### src/rtl/kbd_event_fifo_pkg.sv
// Shared keyboard definitions: event word layout and the empty-register sentinel.
// Latency: n/a (constants and types only).
// Backpressure: n/a.
package kbd_event_fifo_pkg;

    localparam int KBD_EVT_W     = 16;
    localparam int KBD_ASCII_LSB = 0;
    localparam int KBD_ASCII_MSB = 7;
    localparam int KBD_BREAK_BIT = 8;

    localparam logic [KBD_EVT_W-1:0] KBD_NO_EVENT = 16'h0000;

    // Decoded event word as produced by the PS/2 decode stage.
    typedef struct packed {
        logic [6:0] rsvd;
        logic       brk;
        logic [7:0] ascii;
    } kbd_evt_t;

endpackage

### src/rtl/kbd_event_fifo_if.sv
// Bundle between PS/2 decoder / CPU register side (master) and the event FIFO (slave).
// Latency: n/a (wiring only).
// Backpressure: none; the producer strobe is never stalled.
interface kbd_event_fifo_if #(
    parameter int DEPTH = 16
);
    import kbd_event_fifo_pkg::*;

    localparam int CW = $clog2(DEPTH) + 1;

    logic                 in_valid;
    logic [KBD_EVT_W-1:0] in_data;
    logic                 ren;
    logic                 clr_ovf;
    logic [KBD_EVT_W-1:0] rdata;
    logic                 empty;
    logic [CW-1:0]        count;
    logic                 overflow;
    logic [7:0]           drop_cnt;
    logic                 irq;

    modport master (
        output in_valid, in_data, ren, clr_ovf,
        input  rdata, empty, count, overflow, drop_cnt, irq
    );

    modport slave (
        input  in_valid, in_data, ren, clr_ovf,
        output rdata, empty, count, overflow, drop_cnt, irq
    );

endinterface

### src/rtl/kbd_event_fifo.sv
// Keyboard event FIFO: holds decoded PS/2 events until the CPU reads them in order.
// Latency: a push is visible next cycle; rdata is a combinational read of the head entry.
// Backpressure: none to the producer; when full, new events are dropped and counted.
module kbd_event_fifo
    import kbd_event_fifo_pkg::*;
#(
    parameter int DEPTH       = 16,
    parameter bit DROP_BREAKS = 1'b0
) (
    input  logic            clk,
    input  logic            rst,
    kbd_event_fifo_if.slave bus
);

    localparam int PW = $clog2(DEPTH);
    localparam int CW = PW + 1;

    kbd_evt_t       mem [DEPTH];
    logic [PW-1:0]  wp;
    logic [PW-1:0]  rp;
    logic [CW-1:0]  count;
    logic           overflow;
    logic [7:0]     drop_cnt;

    logic empty;
    logic full;
    logic push;
    logic pop;
    logic store;
    logic drop;

    // Accept/pop decisions; a pop while full frees the slot the new event takes.
    always_comb begin
        empty = (count == '0);
        full  = (count == CW'(DEPTH));
        push  = bus.in_valid && !(DROP_BREAKS && bus.in_data[KBD_BREAK_BIT]);
        pop   = bus.ren && !empty;
        store = push && (!full || pop);
        drop  = push && full && !pop;
    end

    // Event storage; deliberately not reset, the pointers and count define validity.
    always_ff @(posedge clk) begin
        if (!rst && store) begin
            mem[wp] <= bus.in_data;
        end
    end

    // Pointers, occupancy and overflow bookkeeping; a drop beats a same-cycle clear.
    always_ff @(posedge clk) begin
        if (rst) begin
            wp       <= '0;
            rp       <= '0;
            count    <= '0;
            overflow <= 1'b0;
            drop_cnt <= 8'h00;
        end else begin
            if (store) begin
                wp <= wp + 1'b1;
            end
            if (pop) begin
                rp <= rp + 1'b1;
            end
            if (store && !pop) begin
                count <= count + 1'b1;
            end else if (pop && !store) begin
                count <= count - 1'b1;
            end

            if (drop) begin
                overflow <= 1'b1;
                if (bus.clr_ovf) begin
                    drop_cnt <= 8'h01;
                end else if (drop_cnt != 8'hFF) begin
                    drop_cnt <= drop_cnt + 8'h01;
                end
            end else if (bus.clr_ovf) begin
                overflow <= 1'b0;
                drop_cnt <= 8'h00;
            end
        end
    end

    assign bus.rdata    = empty ? KBD_NO_EVENT : KBD_EVT_W'(mem[rp]);
    assign bus.empty    = empty;
    assign bus.count    = count;
    assign bus.overflow = overflow;
    assign bus.drop_cnt = drop_cnt;
    assign bus.irq      = !empty;

endmodule

### src/flat_wrapper.sv
// flat-port wrapper written by rule: the top's interface ports become plain ports
module kbd_event_fifo_flat import kbd_event_fifo_pkg::*;
#(
    parameter int DEPTH       = 16,
    parameter bit DROP_BREAKS = 1'b0
)
  (clk, rst, bus_in_valid, bus_in_data, bus_ren, bus_clr_ovf, bus_rdata, bus_empty, bus_count, bus_overflow, bus_drop_cnt, bus_irq);
  kbd_event_fifo_if #(.DEPTH(DEPTH)) bus_i ();
  input  logic clk;
  input  logic rst;
  input wire logic [$bits(bus_i.in_valid)-1:0] bus_in_valid;
  input wire logic [$bits(bus_i.in_data)-1:0] bus_in_data;
  input wire logic [$bits(bus_i.ren)-1:0] bus_ren;
  input wire logic [$bits(bus_i.clr_ovf)-1:0] bus_clr_ovf;
  output wire logic [$bits(bus_i.rdata)-1:0] bus_rdata;
  output wire logic [$bits(bus_i.empty)-1:0] bus_empty;
  output wire logic [$bits(bus_i.count)-1:0] bus_count;
  output wire logic [$bits(bus_i.overflow)-1:0] bus_overflow;
  output wire logic [$bits(bus_i.drop_cnt)-1:0] bus_drop_cnt;
  output wire logic [$bits(bus_i.irq)-1:0] bus_irq;
  assign bus_i.in_valid = bus_in_valid;
  assign bus_i.in_data = bus_in_data;
  assign bus_i.ren = bus_ren;
  assign bus_i.clr_ovf = bus_clr_ovf;
  assign bus_rdata = bus_i.rdata;
  assign bus_empty = bus_i.empty;
  assign bus_count = bus_i.count;
  assign bus_overflow = bus_i.overflow;
  assign bus_drop_cnt = bus_i.drop_cnt;
  assign bus_irq = bus_i.irq;
  kbd_event_fifo #(.DEPTH(DEPTH), .DROP_BREAKS(DROP_BREAKS)) u_core (.clk(clk), .rst(rst), .bus(bus_i));
endmodule
### config.mk
export PLATFORM = ihp-sg13g2
export DESIGN_NAME = kbd_event_fifo_flat
export DESIGN_NICKNAME = d
export VERILOG_FILES = /design/src/rtl/kbd_event_fifo_pkg.sv /design/src/rtl/kbd_event_fifo_if.sv /design/src/rtl/kbd_event_fifo.sv /design/src/flat_wrapper.sv
export SDC_FILE = /design/constraint.sdc
export NUM_CORES = 1
export LEC_CHECK = 0
export BUFFER_PORTS_ARGS = -buffer_cell sg13g2_buf_2
export CAP_MARGIN = 40
export CORE_MARGIN = 24
export CORE_UTILIZATION = 50
export CTS_BUF_LIST = sg13g2_buf_2 sg13g2_buf_4 sg13g2_buf_8
export DETAILED_ROUTE_END_ITERATION = 16
export PLACE_DENSITY = 0.8
export SLEW_MARGIN = 0
export SYNTH_ARGS = -nofsm -noshare
export SYNTH_HDL_FRONTEND = slang
export SYNTH_SLANG_ARGS = --single-unit
### constraint.sdc
create_clock -name clk -period 2.6 [get_ports clk]
set_input_delay 0.78 -clock clk [delete_from_list [all_inputs] [get_ports clk]]
set_output_delay 0.78 -clock clk [all_outputs]
set_load 0.1 [all_outputs]
After elaboration in Yosys (flattened, before gate mapping). Memories as Yosys holds them, arrays and structs flattened. A register that Yosys moved wholly into a read port is not among the register bits. Index checks and enable logic that the tools add are counted.

Bits of input ports: 21. Bits in registers: 22. Output and inout port bits: 32. Memories: 1. Memory bits (writable): 256.

Muxes and demuxes: 13. Add/subtract/negate cells: 5. Equality and inequality tests: 2. Reduce and logical (&&, ||, !) cells: 18.

Memory list: u_core.mem (depth 16, bits a word 16, read ports 1, clocked after memory_dff 1, wr ports 1, line kbd_event_fifo.sv:18) `kbd_evt_t mem [DEPTH];`.

Operator list (count): 2-to-1 mux 8 bit (4); 2-to-1 mux 16 bit (1); 2-to-1 mux 5 bit (2); adder 4 x 1 -> 4 bit (second input constant) (2); adder 8 x 1 -> 8 bit (second input constant) (1); 2-to-1 mux 4 bit (2); != test 8 bit (second input constant) (1); logical AND 1 bit (7); nonzero test 2 bit (3); adder 5 x 1 -> 5 bit (second input constant) (1); == test 5 bit (second input constant) (1); logical NOT 1 bit (5); logical NOT 5 bit (1); subtractor 5 x 1 -> 5 bit (second input constant) (1); 2-to-1 mux 1 bit (4); AND reduction 2 bit (1); logical OR 1 bit (1).

Longest topological paths before layout. Gate-level depths: netlist (run 1).

Depth after elaboration: 9. Depth in mapped cells: 8. Gate-level depth less buffers: 5.

Worst setup path before layout (run 1). No wires, ideal clock.

Path kind: register -> output. Start: register u_core.count[0], in the netlist u_core.bus.count[0]. End: output bus_rdata[10]. Arrival time: 2154 ps. Path buffers: 3. Required time: 1820 ps. Cell stages (with the launch flop): 9. Path slack: -334 ps. Path through: dfrbpq_1 buf_4 or4_1 buf_4 nor2_2 inv_2 buf_2 o21ai_1 a21oi_1.

Word-level cells in the longest chain between the ends: 2.

RTL lines: from (decl) (line kbd_event_fifo.sv:21) `logic [CW-1:0] count;`; from (signal assigned) (line kbd_event_fifo.sv:65) `count <= count + 1'b1;`; from (signal assigned) (line kbd_event_fifo.sv:67) `count <= count - 1'b1;`; logical NOT 5 bit (line kbd_event_fifo.sv:34) `empty = (count == '0);`; via bus_empty (line flat_wrapper.sv:16) `output wire logic [$bits(bus_i.empty)-1:0] bus_empty;`; 2-to-1 mux 16 bit (line kbd_event_fifo.sv:84) `assign bus.rdata = empty ? KBD_NO_EVENT : KBD_EVT_W'(mem[rp]);`; to (decl) (line flat_wrapper.sv:15) `output wire logic [$bits(bus_i.rdata)-1:0] bus_rdata;`.

The timed path passes the listed nets, and every way through them passes these cells.

==> results of run 1 <==
critical path, stage by stage, from the launching register on:
cell	delay, ns
sg13g2_dfrbpq_1	0.20
sg13g2_buf_2	0.17
sg13g2_buf_1	0.23
sg13g2_mux4_1	0.29
sg13g2_mux2_1	0.12
sg13g2_o21ai_1	0.10
sg13g2_a21oi_1	0.07
sg13g2_buf_2	0.22
state kept, by name, indices dropped and copies added, names as in the netlist, named ones only:
signal and flops:
u_core.bus.drop_cnt 8, u_core.bus.count 5, u_core.wp 4, u_core.mem 256, u_core.rp 4, u_core.bus.overflow 1
cells by family (layout without fill, tap and decap cells):
| kind of cell | after synthesis | count (layout) | share of synthesized area |
|---|---|---|---|
| flops | 282 | 282 | 0.5520 |
| simple gates | 119 | 119 | 0.04524 |
| compound gates | 74 | 74 | 0.02805 |
| other cells | 1 | 282 | 0.0002900 |
| mux | 342 | 342 | 0.2999 |
| buf+inv | 118 | 222 | 0.07105 |
| xor+xnor | 6 | 6 | 0.003480 |
metal layers:
| layer | GRT usage | up-vias |
|---|---|---|
| Metal5 | 0 | - |
| Metal4 | 0.0007609 | 0 |
| Metal3 | 0.1122 | 89 |
| Metal2 | 0.1858 | 3594 |
| Metal1 | - | 4175 |
Yosys cell counts, types with 2 or more instances:
cell type,count
sg13g2_buf_8,20
sg13g2_nand3b_1,3
sg13g2_dfrbpq_1,282
sg13g2_and2_1,3
sg13g2_mux2_1,266
sg13g2_inv_1,8
sg13g2_mux4_1,64
sg13g2_a21oi_2,4
sg13g2_mux2_2,12
sg13g2_nand2_1,24
sg13g2_or2_1,5
sg13g2_buf_4,19
sg13g2_a21oi_1,26
sg13g2_nor4_2,5
sg13g2_o21ai_1,41
sg13g2_nand2b_1,22
sg13g2_buf_1,50
sg13g2_nand4_1,3
sg13g2_nor2_1,19
sg13g2_buf_2,8
sg13g2_nand3_1,5
sg13g2_xnor2_1,6
sg13g2_a22oi_1,2
sg13g2_nor3_1,9
sg13g2_or3_1,2
sg13g2_and3_1,2
sg13g2_or4_1,2
sg13g2_nor2b_1,9
sg13g2_buf_16,12
sg13g2_nor4_1,2
path summary, 6_finish.rpt:
| kind | startpoint | endpoint | slack, ns | cells past startpoint |
|---|---|---|---|---|
| max | register | bus_rdata[4] | 0.13 | 7 |
| min | u_core.bus.overflow | u_core.bus.overflow | 0.31 | 2 |
| max reg2reg | u_core.bus.count[4] | u_core.mem[10][5] | 1.00 | 5 |
| min reg2reg | u_core.bus.overflow | u_core.bus.overflow | 0.31 | 2 |
metrics by stage:
stage	std cells	area [sq um]	setup slack, ns	util	hold WS, ns
2_1_floorplan	1223	27120	0.05260	-	0.2966
3_3_place_gp	1277	27190	0.3782	0.5544	0.2924
3_5_place_dp	1277	27190	0.3800	0.5544	0.3034
4_1_cts	1327	28360	0.02427	0.5783	0.3128
5_1_grt	1327	28360	0.003562	0.5784	0.3213
6_report	1327	28360	0.1298	0.5784	0.3104
power breakdown:
part           switching (mW)  internal, mW  total (mW)
clock                    1.07          1.40        2.47
combinational           0.936         0.851        1.79
sequential              0.145          6.36        6.51
what timing repair did:
action,CTS,global route
gates resized for setup,0,2
endpoints found under the setup margin,0,5
setup buffers,0,0
layout make-up:
type | count | area (sq um)
clock buffer | 49 | 1156
clock inverter | 1 | 18.14
fill | 2402 | 20680
inverter | 9 | 50.80
multi-input combinational | 541 | 9475
sequential | 282 | 13820
tie | 282 | 2047
timing repair buffer | 163 | 1794
==> impl_metrics.xml, run 1 <==
<?xml version="1.0" encoding="UTF-8"?>
<metrics>
  <group name="floorplanning">
    <metric name="tapcell.inserted" unit="">0</metric>
    <metric name="row_count" unit="">58</metric>
    <metric name="chipHeight" unit="um">271.7</metric>
    <metric name="core_region_area" unit="sq um">49040</metric>
    <metric name="die-area" unit="sq um">73830</metric>
    <metric name="floorplan.initialDensity" unit="">0.5103</metric>
    <metric name="die_width" unit="um">271.7</metric>
    <metric name="pin_count" unit="">53</metric>
  </group>
  <group name="flow_run">
    <metric name="drv_cap" unit="">0</metric>
  </group>
  <group name="logic_synthesis">
    <metric name="yosys.area.top_type" unit="">sg13g2_dfrbpq_1</metric>
    <metric name="syn_avg_cell_area" unit="sq um">26.57</metric>
    <metric name="synth-seq-cells" unit="">282</metric>
    <metric name="synth_ff_type" unit="">sg13g2_dfrbpq_1</metric>
    <metric name="ys_warn_count" unit="">1</metric>
    <metric name="netlist.area_leader.share" unit="">0.5520</metric>
    <metric name="synth_cells" unit="">942</metric>
    <metric name="synth_seq_area_share" unit="">0.5520</metric>
    <metric name="synth_area" unit="sq um">25030</metric>
    <metric name="ys_top_cells_by_area" unit="">sg13g2_dfrbpq_1, sg13g2_mux2_1, sg13g2_mux4_1, sg13g2_buf_16, sg13g2_buf_8</metric>
    <metric name="synth_cell_types" unit="">37</metric>
  </group>
  <group name="sta">
    <metric name="fmax" unit="MHz">404.8</metric>
    <metric name="finalSetupViolCount" unit="">0</metric>
    <metric name="final.setup.tns" unit="ns">0</metric>
    <metric name="grt_setup_unrepaired" unit="">false</metric>
    <metric name="fanout_violations" unit="">0</metric>
    <metric name="timing.final.max_slew_violations" unit="">0</metric>
    <metric name="tightestPinTransition" unit="ns">0.5678</metric>
    <metric name="skew" unit="ns">0.008474</metric>
    <metric name="period_share" unit="">0.9501</metric>
    <metric name="final-hold-violation-count" unit="">0</metric>
    <metric name="period_needed" unit="ns">2.470</metric>
    <metric name="timing.max_slew.rel_slack" unit="">0.7736</metric>
  </group>
  <group name="global_routing">
    <metric name="pin_count_of_the_biggest_net_entering_global_routing" unit="">9</metric>
    <metric name="grt_first_pass_wirelength" unit="mm">62.79</metric>
    <metric name="track_usage" unit="">0.07277</metric>
    <metric name="total_congestion_overflow_after_global_routing" unit="">0</metric>
    <metric name="first_global_vias" unit="">8562</metric>
    <metric name="grt_antenna_before_repair" unit="">0</metric>
  </group>
  <group name="worst_setup_path">
    <metric name="worstSetupEndpointType" unit="">output port</metric>
    <metric name="arrival_time_at_the_worst_endpoint" unit="ns">1.69</metric>
    <metric name="critical_path.startpoint_type" unit="">register</metric>
    <metric name="crit_path_class" unit="">register to output port</metric>
    <metric name="cp_max_fo" unit="">7</metric>
    <metric name="data_required_time_at_the_worst_endpoint" unit="ns">1.82</metric>
  </group>
  <group name="pwr">
    <metric name="fin_total_pwr" unit="mW">10.76</metric>
    <metric name="power.ir.vdd_worst" unit="V">0.003600</metric>
    <metric name="power_per_cell_area" unit="nW/um^2">379.3</metric>
    <metric name="leakagePower" unit="nW">1476</metric>
  </group>
  <group name="place">
    <metric name="io_buffers" unit="">52</metric>
    <metric name="gp_congestion" unit="">0.4412</metric>
    <metric name="hpwlAfterDp" unit="mm">30.71</metric>
  </group>
  <group name="cells_and_area">
    <metric name="final_net_count" unit="">1345</metric>
    <metric name="drive_gt1_frac" unit="">0.1334</metric>
    <metric name="flow.area_growth_from_synthesis" unit="%">13.34</metric>
    <metric name="number_of_inserted_diodes" unit="">0</metric>
    <metric name="layout_commonest_cell" unit="">sg13g2_tiehi</metric>
    <metric name="top_library_cells_by_usage_in_the_layout_fill_and_taps_aside" unit="">sg13g2_tiehi, sg13g2_dfrbpq_1, sg13g2_mux2_1</metric>
  </group>
  <group name="clocking">
    <metric name="cts_hold_repair.buffers" unit="">0</metric>
    <metric name="numCtsBuffers" unit="">45</metric>
    <metric name="cts.sinks" unit="">282</metric>
    <metric name="clockBufferDepth" unit="">3</metric>
    <metric name="cts_root_buffer" unit="">sg13g2_buf_8</metric>
    <metric name="cts_h_tree_depth" unit="">3</metric>
    <metric name="insertion_delay" unit="ns">0.28</metric>
    <metric name="path_clk_slew" unit="ns">0.03</metric>
    <metric name="clock_tree_from_tritoncts" unit="">done</metric>
  </group>
  <group name="route">
    <metric name="metal2_length" unit="mm">22.85</metric>
    <metric name="first_pass_iteration_count_of_the_detailed_router" unit="">4</metric>
    <metric name="routed-wl-metal4" unit="um">635</metric>
    <metric name="dr.first_iter.drc_count" unit="">358</metric>
    <metric name="detail_route.wl_per_cell" unit="um">30.62</metric>
    <metric name="drc" unit="">0</metric>
    <metric name="final_antenna_net_count" unit="">0</metric>
    <metric name="metal3_wirelength" unit="mm">17.15</metric>
    <metric name="routed_via_density" unit="">5.922</metric>
    <metric name="vias" unit="">7858</metric>
    <metric name="totalWireLength" unit="mm">40.64</metric>
    <metric name="dr.max_layer_used" unit="">Metal4</metric>
  </group>
  <group name="hold_path">
    <metric name="timing.hold.worst.class" unit="">register to register</metric>
  </group>
  <group name="outcome">
    <metric name="run_status" unit="">completed</metric>
  </group>
</metrics>
Power figures use the tool's default switching activity.
==> run 2: changes to the inputs <==
--- a/config.mk
+++ b/config.mk
@@ -5,6 +5,7 @@
 export SDC_FILE = /design/constraint.sdc
 export NUM_CORES = 1
 export LEC_CHECK = 0
+export ABC_AREA = 1
 export BUFFER_PORTS_ARGS = -buffer_cell sg13g2_buf_2
 export CAP_MARGIN = 40
 export CORE_MARGIN = 24
==> impl_metrics.xml, run 2 <==
<?xml version="1.0" encoding="UTF-8"?>
<metrics>
  <group name="clocking">
    <metric name="cts_h_tree_depth" unit="">3</metric>
    <metric name="cts.sinks" unit="">282</metric>
    <metric name="clock_tree_from_tritoncts" unit="">done</metric>
    <metric name="cts_root_buffer" unit="">sg13g2_buf_8</metric>
    <metric name="path_clk_slew" unit="ns">0.03</metric>
    <metric name="cts_hold_repair.buffers" unit="">0</metric>
    <metric name="insertion_delay" unit="ns">0.28</metric>
    <metric name="post-cts-setup-buffer-count" unit="">0</metric>
    <metric name="clockBufferDepth" unit="">3</metric>
    <metric name="numCtsBuffers" unit="">45</metric>
  </group>
  <group name="hold_path">
    <metric name="timing.hold.worst.class" unit="">register to register</metric>
  </group>
  <group name="floorplanning">
    <metric name="chipHeight" unit="um">269.4</metric>
    <metric name="die-area" unit="sq um">72580</metric>
    <metric name="die_width" unit="um">269.4</metric>
    <metric name="core_region_area" unit="sq um">47680</metric>
    <metric name="pin_count" unit="">53</metric>
    <metric name="row_count" unit="">57</metric>
    <metric name="tapcell.inserted" unit="">0</metric>
    <metric name="floorplan.initialDensity" unit="">0.5141</metric>
  </group>
  <group name="logic_synthesis">
    <metric name="synth_cells" unit="">1539</metric>
    <metric name="synth_seq_area_share" unit="">0.5637</metric>
    <metric name="synth.most_common_cell" unit="">sg13g2_o21ai_1</metric>
    <metric name="syn_avg_cell_area" unit="sq um">15.93</metric>
    <metric name="combinational_family_with_the_most_area_after_synthesis" unit="">compound AO/OA/AOI/OAI gates</metric>
    <metric name="yosys.area_share.xor_xnor" unit="">0.0005922</metric>
    <metric name="synth_compound_area_frac" unit="">0.2334</metric>
    <metric name="yosys.area.top_type" unit="">sg13g2_dfrbpq_1</metric>
    <metric name="synth_cell_types" unit="">23</metric>
    <metric name="synth_ff_type" unit="">sg13g2_dfrbpq_1</metric>
    <metric name="netlist.area_leader.share" unit="">0.5637</metric>
    <metric name="post_synth_most_frequent_cells" unit="">sg13g2_o21ai_1, sg13g2_dfrbpq_1, sg13g2_nand2_1</metric>
    <metric name="synth-seq-cells" unit="">282</metric>
    <metric name="yosys.area_share.simple" unit="">0.1265</metric>
    <metric name="synth_area" unit="sq um">24510</metric>
    <metric name="ys_warn_count" unit="">1</metric>
    <metric name="synthMuxAreaShare" unit="">0</metric>
    <metric name="ys_top_cells_by_area" unit="">sg13g2_dfrbpq_1, sg13g2_o21ai_1, sg13g2_nand2_1, sg13g2_a21oi_1, sg13g2_inv_1</metric>
  </group>
  <group name="pwr">
    <metric name="power.ir.vdd_worst" unit="V">0.01629</metric>
    <metric name="p_comb_frac" unit="">0.247</metric>
    <metric name="fin_total_pwr" unit="mW">12.07</metric>
    <metric name="power_switching" unit="mW">3.113</metric>
    <metric name="switching_share" unit="">0.2580</metric>
    <metric name="leakagePower" unit="nW">1312</metric>
    <metric name="power_per_cell_area" unit="nW/um^2">413.0</metric>
    <metric name="clkPwrFrac" unit="">0.206</metric>
    <metric name="sequentialPowerShare" unit="">0.547</metric>
    <metric name="internal_power_consumption" unit="mW">8.952</metric>
  </group>
  <group name="sta">
    <metric name="fmax" unit="MHz">407.0</metric>
    <metric name="period_share" unit="">0.9449</metric>
    <metric name="grt_setup_unrepaired" unit="">false</metric>
    <metric name="hold_slack" unit="ns">0.2891</metric>
    <metric name="timing.final.max_slew_violations" unit="">0</metric>
    <metric name="skew" unit="ns">0.007343</metric>
    <metric name="fanout_violations" unit="">0</metric>
    <metric name="tightestPinTransition" unit="ns">0.3223</metric>
    <metric name="final.setup.tns" unit="ns">0</metric>
    <metric name="finalSetupViolCount" unit="">0</metric>
    <metric name="period_needed" unit="ns">2.457</metric>
    <metric name="timing.max_slew.rel_slack" unit="">0.8715</metric>
    <metric name="final-hold-violation-count" unit="">0</metric>
    <metric name="min_setup_slack_post_route" unit="ns">0.1432</metric>
  </group>
  <group name="outcome">
    <metric name="run_status" unit="">completed</metric>
  </group>
  <group name="cells_and_area">
    <metric name="number_of_inserted_diodes" unit="">0</metric>
    <metric name="flow.area_growth_from_synthesis" unit="%">19.20</metric>
    <metric name="layout_commonest_cell" unit="">sg13g2_o21ai_1</metric>
    <metric name="max_flop_register" unit="">u_core.mem</metric>
    <metric name="top_library_cells_by_usage_in_the_layout_fill_and_taps_aside" unit="">sg13g2_o21ai_1, sg13g2_tiehi, sg13g2_dfrbpq_1</metric>
    <metric name="final_net_count" unit="">2015</metric>
    <metric name="drive_gt1_frac" unit="">0.09014</metric>
    <metric name="postLayoutCoreUtil" unit="">0.6127</metric>
    <metric name="largest_register_ffs" unit="">256</metric>
    <metric name="largest_registers" unit="">u_core.mem: 256 flops, u_core.bus.drop_cnt: 8 flops, u_core.bus.count: 5 flops</metric>
    <metric name="layout.filler_cells" unit="">2461</metric>
  </group>
  <group name="worst_setup_path">
    <metric name="worstSetupEndpointType" unit="">output port</metric>
    <metric name="critical-path-top-delay-family" unit="">buffers and inverters</metric>
    <metric name="crit_path_class" unit="">register to output port</metric>
    <metric name="arrival_time_at_the_worst_endpoint" unit="ns">1.68</metric>
    <metric name="critical_path_buf_inv_count" unit="">4</metric>
    <metric name="path_cells" unit="">buf_1 -&gt; buf_2 -&gt; buf_1 -&gt; a21o_1 -&gt; a21oi_1 -&gt; o21ai_1 -&gt; nand3_1 -&gt; a21oi_2 -&gt; buf_16</metric>
    <metric name="critPathMostFrequentCell" unit="">sg13g2_buf_1</metric>
    <metric name="timing.critical_path.slowest_stage_cell" unit="">sg13g2_dfrbpq_2</metric>
    <metric name="crit_path_max_incr_delay" unit="ns">0.22</metric>
    <metric name="cp_max_fo" unit="">8</metric>
    <metric name="critical_path.startpoint_type" unit="">register</metric>
    <metric name="data_required_time_at_the_worst_endpoint" unit="ns">1.82</metric>
  </group>
  <group name="route">
    <metric name="drc" unit="">0</metric>
    <metric name="routed_via_density" unit="">5.845</metric>
    <metric name="final_antenna_net_count" unit="">0</metric>
    <metric name="dr.first_iter.drc_count" unit="">687</metric>
    <metric name="first_pass_iteration_count_of_the_detailed_router" unit="">5</metric>
    <metric name="detail_route.wl_per_cell" unit="um">25.12</metric>
    <metric name="totalWireLength" unit="mm">50.16</metric>
    <metric name="vias" unit="">11670</metric>
  </group>
  <group name="global_routing">
    <metric name="first_global_vias" unit="">11530</metric>
    <metric name="pin_count_of_the_biggest_net_entering_global_routing" unit="">9</metric>
    <metric name="grt_first_pass_wirelength" unit="mm">77.49</metric>
    <metric name="track_usage" unit="">0.08946</metric>
    <metric name="total_congestion_overflow_after_global_routing" unit="">0</metric>
    <metric name="grt_antenna_before_repair" unit="">0</metric>
  </group>
  <group name="place">
    <metric name="hpwlAfterDp" unit="mm">37.92</metric>
    <metric name="gp_congestion" unit="">0.4852</metric>
    <metric name="place_ws" unit="ns">0.3415</metric>
    <metric name="io_buffers" unit="">52</metric>
  </group>
  <group name="flow_run">
    <metric name="drv_cap" unit="">0</metric>
  </group>
</metrics>
## run 2: cell types whose count changed after synthesis, moves of 64 or more
cell / change
sg13g2_o21ai_1: +357
sg13g2_inv_1: +122
sg13g2_mux4_1: -64
sg13g2_nand2_1: +253
sg13g2_mux2_1: -266
sg13g2_a21oi_1: +131
## run 2: final cells by class
type                    count  area (sq um)  area share
tie cells                 282          2047     0.07006
inverters                 133         736.6     0.02522
multi-input cells        1002          8907      0.3049
repair buffers            248          2533     0.08670
clock buffers              49          1156     0.03956
flip-flops and latches    282         13820      0.4730
clock inverters             1         18.14   0.0006211
## run 2: logic make-up after synthesis
family          Yosys count
other cells               1
buf+inv                 254
flops                   282
compound gates          609
simple gates            392
xor+xnor                  1
## run 2: stage by stage
step	cells	area (sq um)
3_5_place_dp	1947	27990
4_1_cts	1997	29160
5_1_grt	1997	29210
3_3_place_gp	1947	27990
6_report	1997	29210
2_1_floorplan	1820	26600
## run 2: routing by layer
layer	track usage	part of all wire	vias to the layer above	routed length, um
Metal1	-	-	5994	-
Metal2	0.2202	0.53	5341	26330
Metal3	0.1436	0.44	333	21940
Metal4	0.001892	0.037	4	1844
Metal5	0	0.00090	-	45
## run 2: path summary, 6_finish.rpt
| kind | to | slack (ns) | start | cells past startpoint |
|---|---|---|---|---|
| worst max-delay path | bus_rdata[1] | 0.14 | register | 9 |
| worst min-delay path | u_core.mem[10][5] | 0.29 | u_core.mem[10][5] | 2 |
| worst max register to register | u_core.mem[9][8] | 0.85 | u_core.bus.count[0] | 12 |
| worst min register to register | u_core.mem[10][5] | 0.29 | u_core.mem[10][5] | 2 |
## run 2: worst min-delay path: stages, from the launching register on
cell and delay, ns:
sg13g2_dfrbpq_1 0.18, sg13g2_nand2_1 0.04, sg13g2_o21ai_1 0.04
## run 2: what timing repair did
action	CTS	global route
setup endpoints to repair	0	15
endpoints found under the hold margin	0	0
gates resized for setup	0	21
## run 2: power by group through the flow
stage | sequential, mW | clock [mW] | combinational [mW]
after floorplan | 6.68 | 0 | 1.72
after global placement | 6.65 | 0 | 2.88
after detailed placement | 6.66 | 0 | 2.93
after CTS | 6.60 | 2.49 | 2.94
after global routing | 6.63 | 2.65 | 3.20
final | 6.60 | 2.49 | 2.97
==> run 3: changes to the inputs <==
--- a/config.mk
+++ b/config.mk
@@ -13,6 +13,7 @@
 export CTS_BUF_LIST = sg13g2_buf_2 sg13g2_buf_4 sg13g2_buf_8
 export DETAILED_ROUTE_END_ITERATION = 16
 export PLACE_DENSITY = 0.8
+export RECOVER_POWER = 50
 export SLEW_MARGIN = 0
 export SYNTH_ARGS = -nofsm -noshare
 export SYNTH_HDL_FRONTEND = slang
==> impl_metrics.xml, run 3 (same netlist as run 2, synthesis figures left out) <==
<?xml version="1.0" encoding="UTF-8"?>
<metrics>
  <group name="route">
    <metric name="detail_route.wl_per_cell" unit="um">25.12</metric>
    <metric name="totalWireLength" unit="mm">50.17</metric>
    <metric name="vias" unit="">11690</metric>
    <metric name="first_pass_iteration_count_of_the_detailed_router" unit="">4</metric>
    <metric name="dr.first_iter.drc_count" unit="">646</metric>
    <metric name="metal3_wirelength" unit="mm">21.95</metric>
    <metric name="final_antenna_net_count" unit="">0</metric>
    <metric name="routed-wl-metal4" unit="mm">2.042</metric>
    <metric name="metal2_length" unit="mm">26.14</metric>
    <metric name="routed_via_density" unit="">5.855</metric>
    <metric name="drc" unit="">0</metric>
  </group>
  <group name="sta">
    <metric name="timing.max_slew.rel_slack" unit="">0.8118</metric>
    <metric name="final.setup.tns" unit="ns">0</metric>
    <metric name="hold_slack" unit="ns">0.2893</metric>
    <metric name="period_share" unit="">0.9442</metric>
    <metric name="min_setup_slack_post_route" unit="ns">0.1451</metric>
    <metric name="skew" unit="ns">0.007499</metric>
    <metric name="period_needed" unit="ns">2.455</metric>
    <metric name="fanout_violations" unit="">0</metric>
    <metric name="grt_setup_unrepaired" unit="">false</metric>
    <metric name="final-hold-violation-count" unit="">0</metric>
    <metric name="finalSetupViolCount" unit="">0</metric>
    <metric name="timing.final.max_slew_violations" unit="">0</metric>
    <metric name="tightestPinTransition" unit="ns">0.4719</metric>
    <metric name="fmax" unit="MHz">407.4</metric>
  </group>
  <group name="clocking">
    <metric name="clockBufferDepth" unit="">3</metric>
    <metric name="insertion_delay" unit="ns">0.28</metric>
    <metric name="cts_h_tree_depth" unit="">3</metric>
    <metric name="post-cts-setup-buffer-count" unit="">0</metric>
    <metric name="numCtsBuffers" unit="">45</metric>
    <metric name="cts.sinks" unit="">282</metric>
    <metric name="cts.repair.resized" unit="">0</metric>
    <metric name="cts_root_buffer" unit="">sg13g2_buf_8</metric>
    <metric name="path_clk_slew" unit="ns">0.03</metric>
    <metric name="clock_tree_from_tritoncts" unit="">done</metric>
    <metric name="cts_hold_repair.buffers" unit="">0</metric>
  </group>
  <group name="worst_setup_path">
    <metric name="worstRegToRegCells" unit="">12</metric>
    <metric name="timing.critical_path.slowest_stage_cell" unit="">sg13g2_dfrbpq_2</metric>
    <metric name="number_of_logic_stages_on_the_critical_path_including_buffering" unit="">9</metric>
    <metric name="crit_path_class" unit="">register to output port</metric>
    <metric name="data_required_time_at_the_worst_endpoint" unit="ns">1.82</metric>
    <metric name="critical_path.reg2reg.startpoint" unit="">u_core.bus.count[0]</metric>
    <metric name="critical_path_buf_inv_count" unit="">4</metric>
    <metric name="arrival_time_at_the_worst_endpoint" unit="ns">1.67</metric>
    <metric name="critical-path-top-delay-family" unit="">buffers and inverters</metric>
    <metric name="critPathMostFrequentCell" unit="">sg13g2_buf_2</metric>
    <metric name="cp_max_fo" unit="">8</metric>
    <metric name="path_cells" unit="">buf_2 -&gt; buf_2 -&gt; buf_1 -&gt; a21o_1 -&gt; a21oi_1 -&gt; o21ai_1 -&gt; nand3_1 -&gt; a21oi_2 -&gt; buf_16</metric>
    <metric name="crit_path_max_incr_delay" unit="ns">0.21</metric>
    <metric name="critical_path.startpoint_type" unit="">register</metric>
    <metric name="worstSetupEndpointType" unit="">output port</metric>
  </group>
  <group name="cells_and_area">
    <metric name="layout_commonest_cell" unit="">sg13g2_o21ai_1</metric>
    <metric name="number_of_inserted_diodes" unit="">0</metric>
    <metric name="final_net_count" unit="">2015</metric>
    <metric name="drive_gt1_frac" unit="">0.06860</metric>
    <metric name="layout.cells.non_filler" unit="">1997</metric>
    <metric name="top_library_cells_by_usage_in_the_layout_fill_and_taps_aside" unit="">sg13g2_o21ai_1, sg13g2_nand2_1, sg13g2_tiehi</metric>
    <metric name="largest_register_ffs" unit="">256</metric>
    <metric name="layout.filler_cells" unit="">2491</metric>
    <metric name="largest_registers" unit="">u_core.mem: 256 flops, u_core.bus.drop_cnt: 8 flops, u_core.bus.count: 5 flops</metric>
    <metric name="flow.area_growth_from_synthesis" unit="%">18.68</metric>
    <metric name="max_flop_register" unit="">u_core.mem</metric>
  </group>
  <group name="floorplanning">
    <metric name="die_width" unit="um">269.4</metric>
    <metric name="tapcell.inserted" unit="">0</metric>
    <metric name="core_region_area" unit="sq um">47680</metric>
    <metric name="pin_count" unit="">53</metric>
    <metric name="row_count" unit="">57</metric>
    <metric name="die-area" unit="sq um">72580</metric>
    <metric name="chipHeight" unit="um">269.4</metric>
    <metric name="floorplan.initialDensity" unit="">0.5141</metric>
  </group>
  <group name="place">
    <metric name="placed_cells_incl_taps" unit="">1947</metric>
    <metric name="gp_congestion" unit="">0.4852</metric>
    <metric name="place_ws" unit="ns">0.3415</metric>
    <metric name="hpwlAfterDp" unit="mm">37.92</metric>
    <metric name="io_buffers" unit="">52</metric>
  </group>
  <group name="pwr">
    <metric name="p_comb_frac" unit="">0.245</metric>
    <metric name="sequentialPowerShare" unit="">0.548</metric>
    <metric name="power_per_cell_area" unit="nW/um^2">414.4</metric>
    <metric name="internal_power_consumption" unit="mW">8.942</metric>
    <metric name="power_switching" unit="mW">3.109</metric>
    <metric name="power.ir.vdd_worst" unit="V">0.01643</metric>
    <metric name="leakagePower" unit="nW">1312</metric>
    <metric name="clkPwrFrac" unit="">0.207</metric>
    <metric name="switching_share" unit="">0.2580</metric>
  </group>
  <group name="hold_path">
    <metric name="worstHoldPathCells" unit="">2</metric>
    <metric name="timing.hold.worst.class" unit="">register to register</metric>
    <metric name="hold_path.startpoint" unit="">u_core.mem[10][5]</metric>
  </group>
  <group name="global_routing">
    <metric name="total_congestion_overflow_after_global_routing" unit="">0</metric>
    <metric name="grt_antenna_before_repair" unit="">0</metric>
    <metric name="pin_count_of_the_biggest_net_entering_global_routing" unit="">9</metric>
    <metric name="first_global_vias" unit="">11530</metric>
    <metric name="grt_first_pass_wirelength" unit="mm">77.49</metric>
    <metric name="track_usage" unit="">0.08946</metric>
  </group>
  <group name="outcome">
    <metric name="run_status" unit="">completed</metric>
  </group>
  <group name="flow_run">
    <metric name="drv_cap" unit="">0</metric>
  </group>
</metrics>
run 3: changes by cell type in the layout (fill, tap and decap cells not counted):
| cell | delta |
|---|---|
| sg13g2_nor3_1 | +1 |
| sg13g2_buf_2 | -16 |
| sg13g2_buf_1 | +16 |
| sg13g2_nand2_2 | -15 |
| sg13g2_nor2_1 | +6 |
| sg13g2_nor2b_2 | -3 |
| sg13g2_inv_2 | -2 |
| sg13g2_nor3_2 | -1 |
| sg13g2_nor2b_1 | +3 |
| sg13g2_inv_1 | +2 |
| sg13g2_nor2_2 | -6 |
| sg13g2_nand2_1 | +15 |
run 3: power groups by stage:
stage	combinational (mW)	clock [mW]	sequential, mW
final	2.96	2.49	6.60
after global routing	3.18	2.65	6.63
after CTS	2.94	2.49	6.60
after detailed placement	2.93	0	6.66
after global placement	2.88	0	6.65
after floorplan	1.72	0	6.68
run 3: final timing paths:
kind                                           to  slack [ns]
worst max-delay path                bus_rdata[13]        0.15
worst min-delay path            u_core.mem[10][5]        0.29
worst max register to register  u_core.mem[5][10]        0.45
worst min register to register  u_core.mem[10][5]        0.29
run 3: layout make-up:
type	count	area [sq um]	area share
repair buffers	248	2504	0.08608
tie cells	282	2047	0.07036
clock inverters	1	18.14	0.0006238
inverters	133	733.0	0.02520
clock buffers	49	1156	0.03974
multi-input cells	1002	8813	0.3030
flip-flops and latches	282	13820	0.4750
run 3: layer usage:
layer   vias to the layer above  GRT usage  share of wire
Metal5                        -          0        0.00058
Metal4                        3   0.001892          0.041
Metal3                      322     0.1436           0.44
Metal2                     5375     0.2202           0.52
Metal1                     5993          -              -
run 3: per-stage QoR:
step           power (mW)    util  instance area (sq um)
4_1_cts             12.04  0.6116                  29160
3_5_place_dp        9.586  0.5870                  27990
3_3_place_gp        9.525  0.5870                  27990
6_report            12.05  0.6101                  29090
5_1_grt             12.46  0.6101                  29090
2_1_floorplan       8.402       -                  26600
run 3: worst reg2reg max path: stages, from the launching register on:
cell,delay [ns]
sg13g2_dfrbpq_1,0.26
sg13g2_nor2_1,0.10
sg13g2_nand2_2,0.05
sg13g2_nor2b_1,0.05
sg13g2_nor2b_1,0.15
sg13g2_inv_1,0.09
sg13g2_nor2_1,0.08
sg13g2_inv_2,0.05
sg13g2_nor3_1,0.33
sg13g2_nand2_1,0.42
sg13g2_buf_4,0.19
sg13g2_buf_2,0.14
sg13g2_o21ai_1,0.10
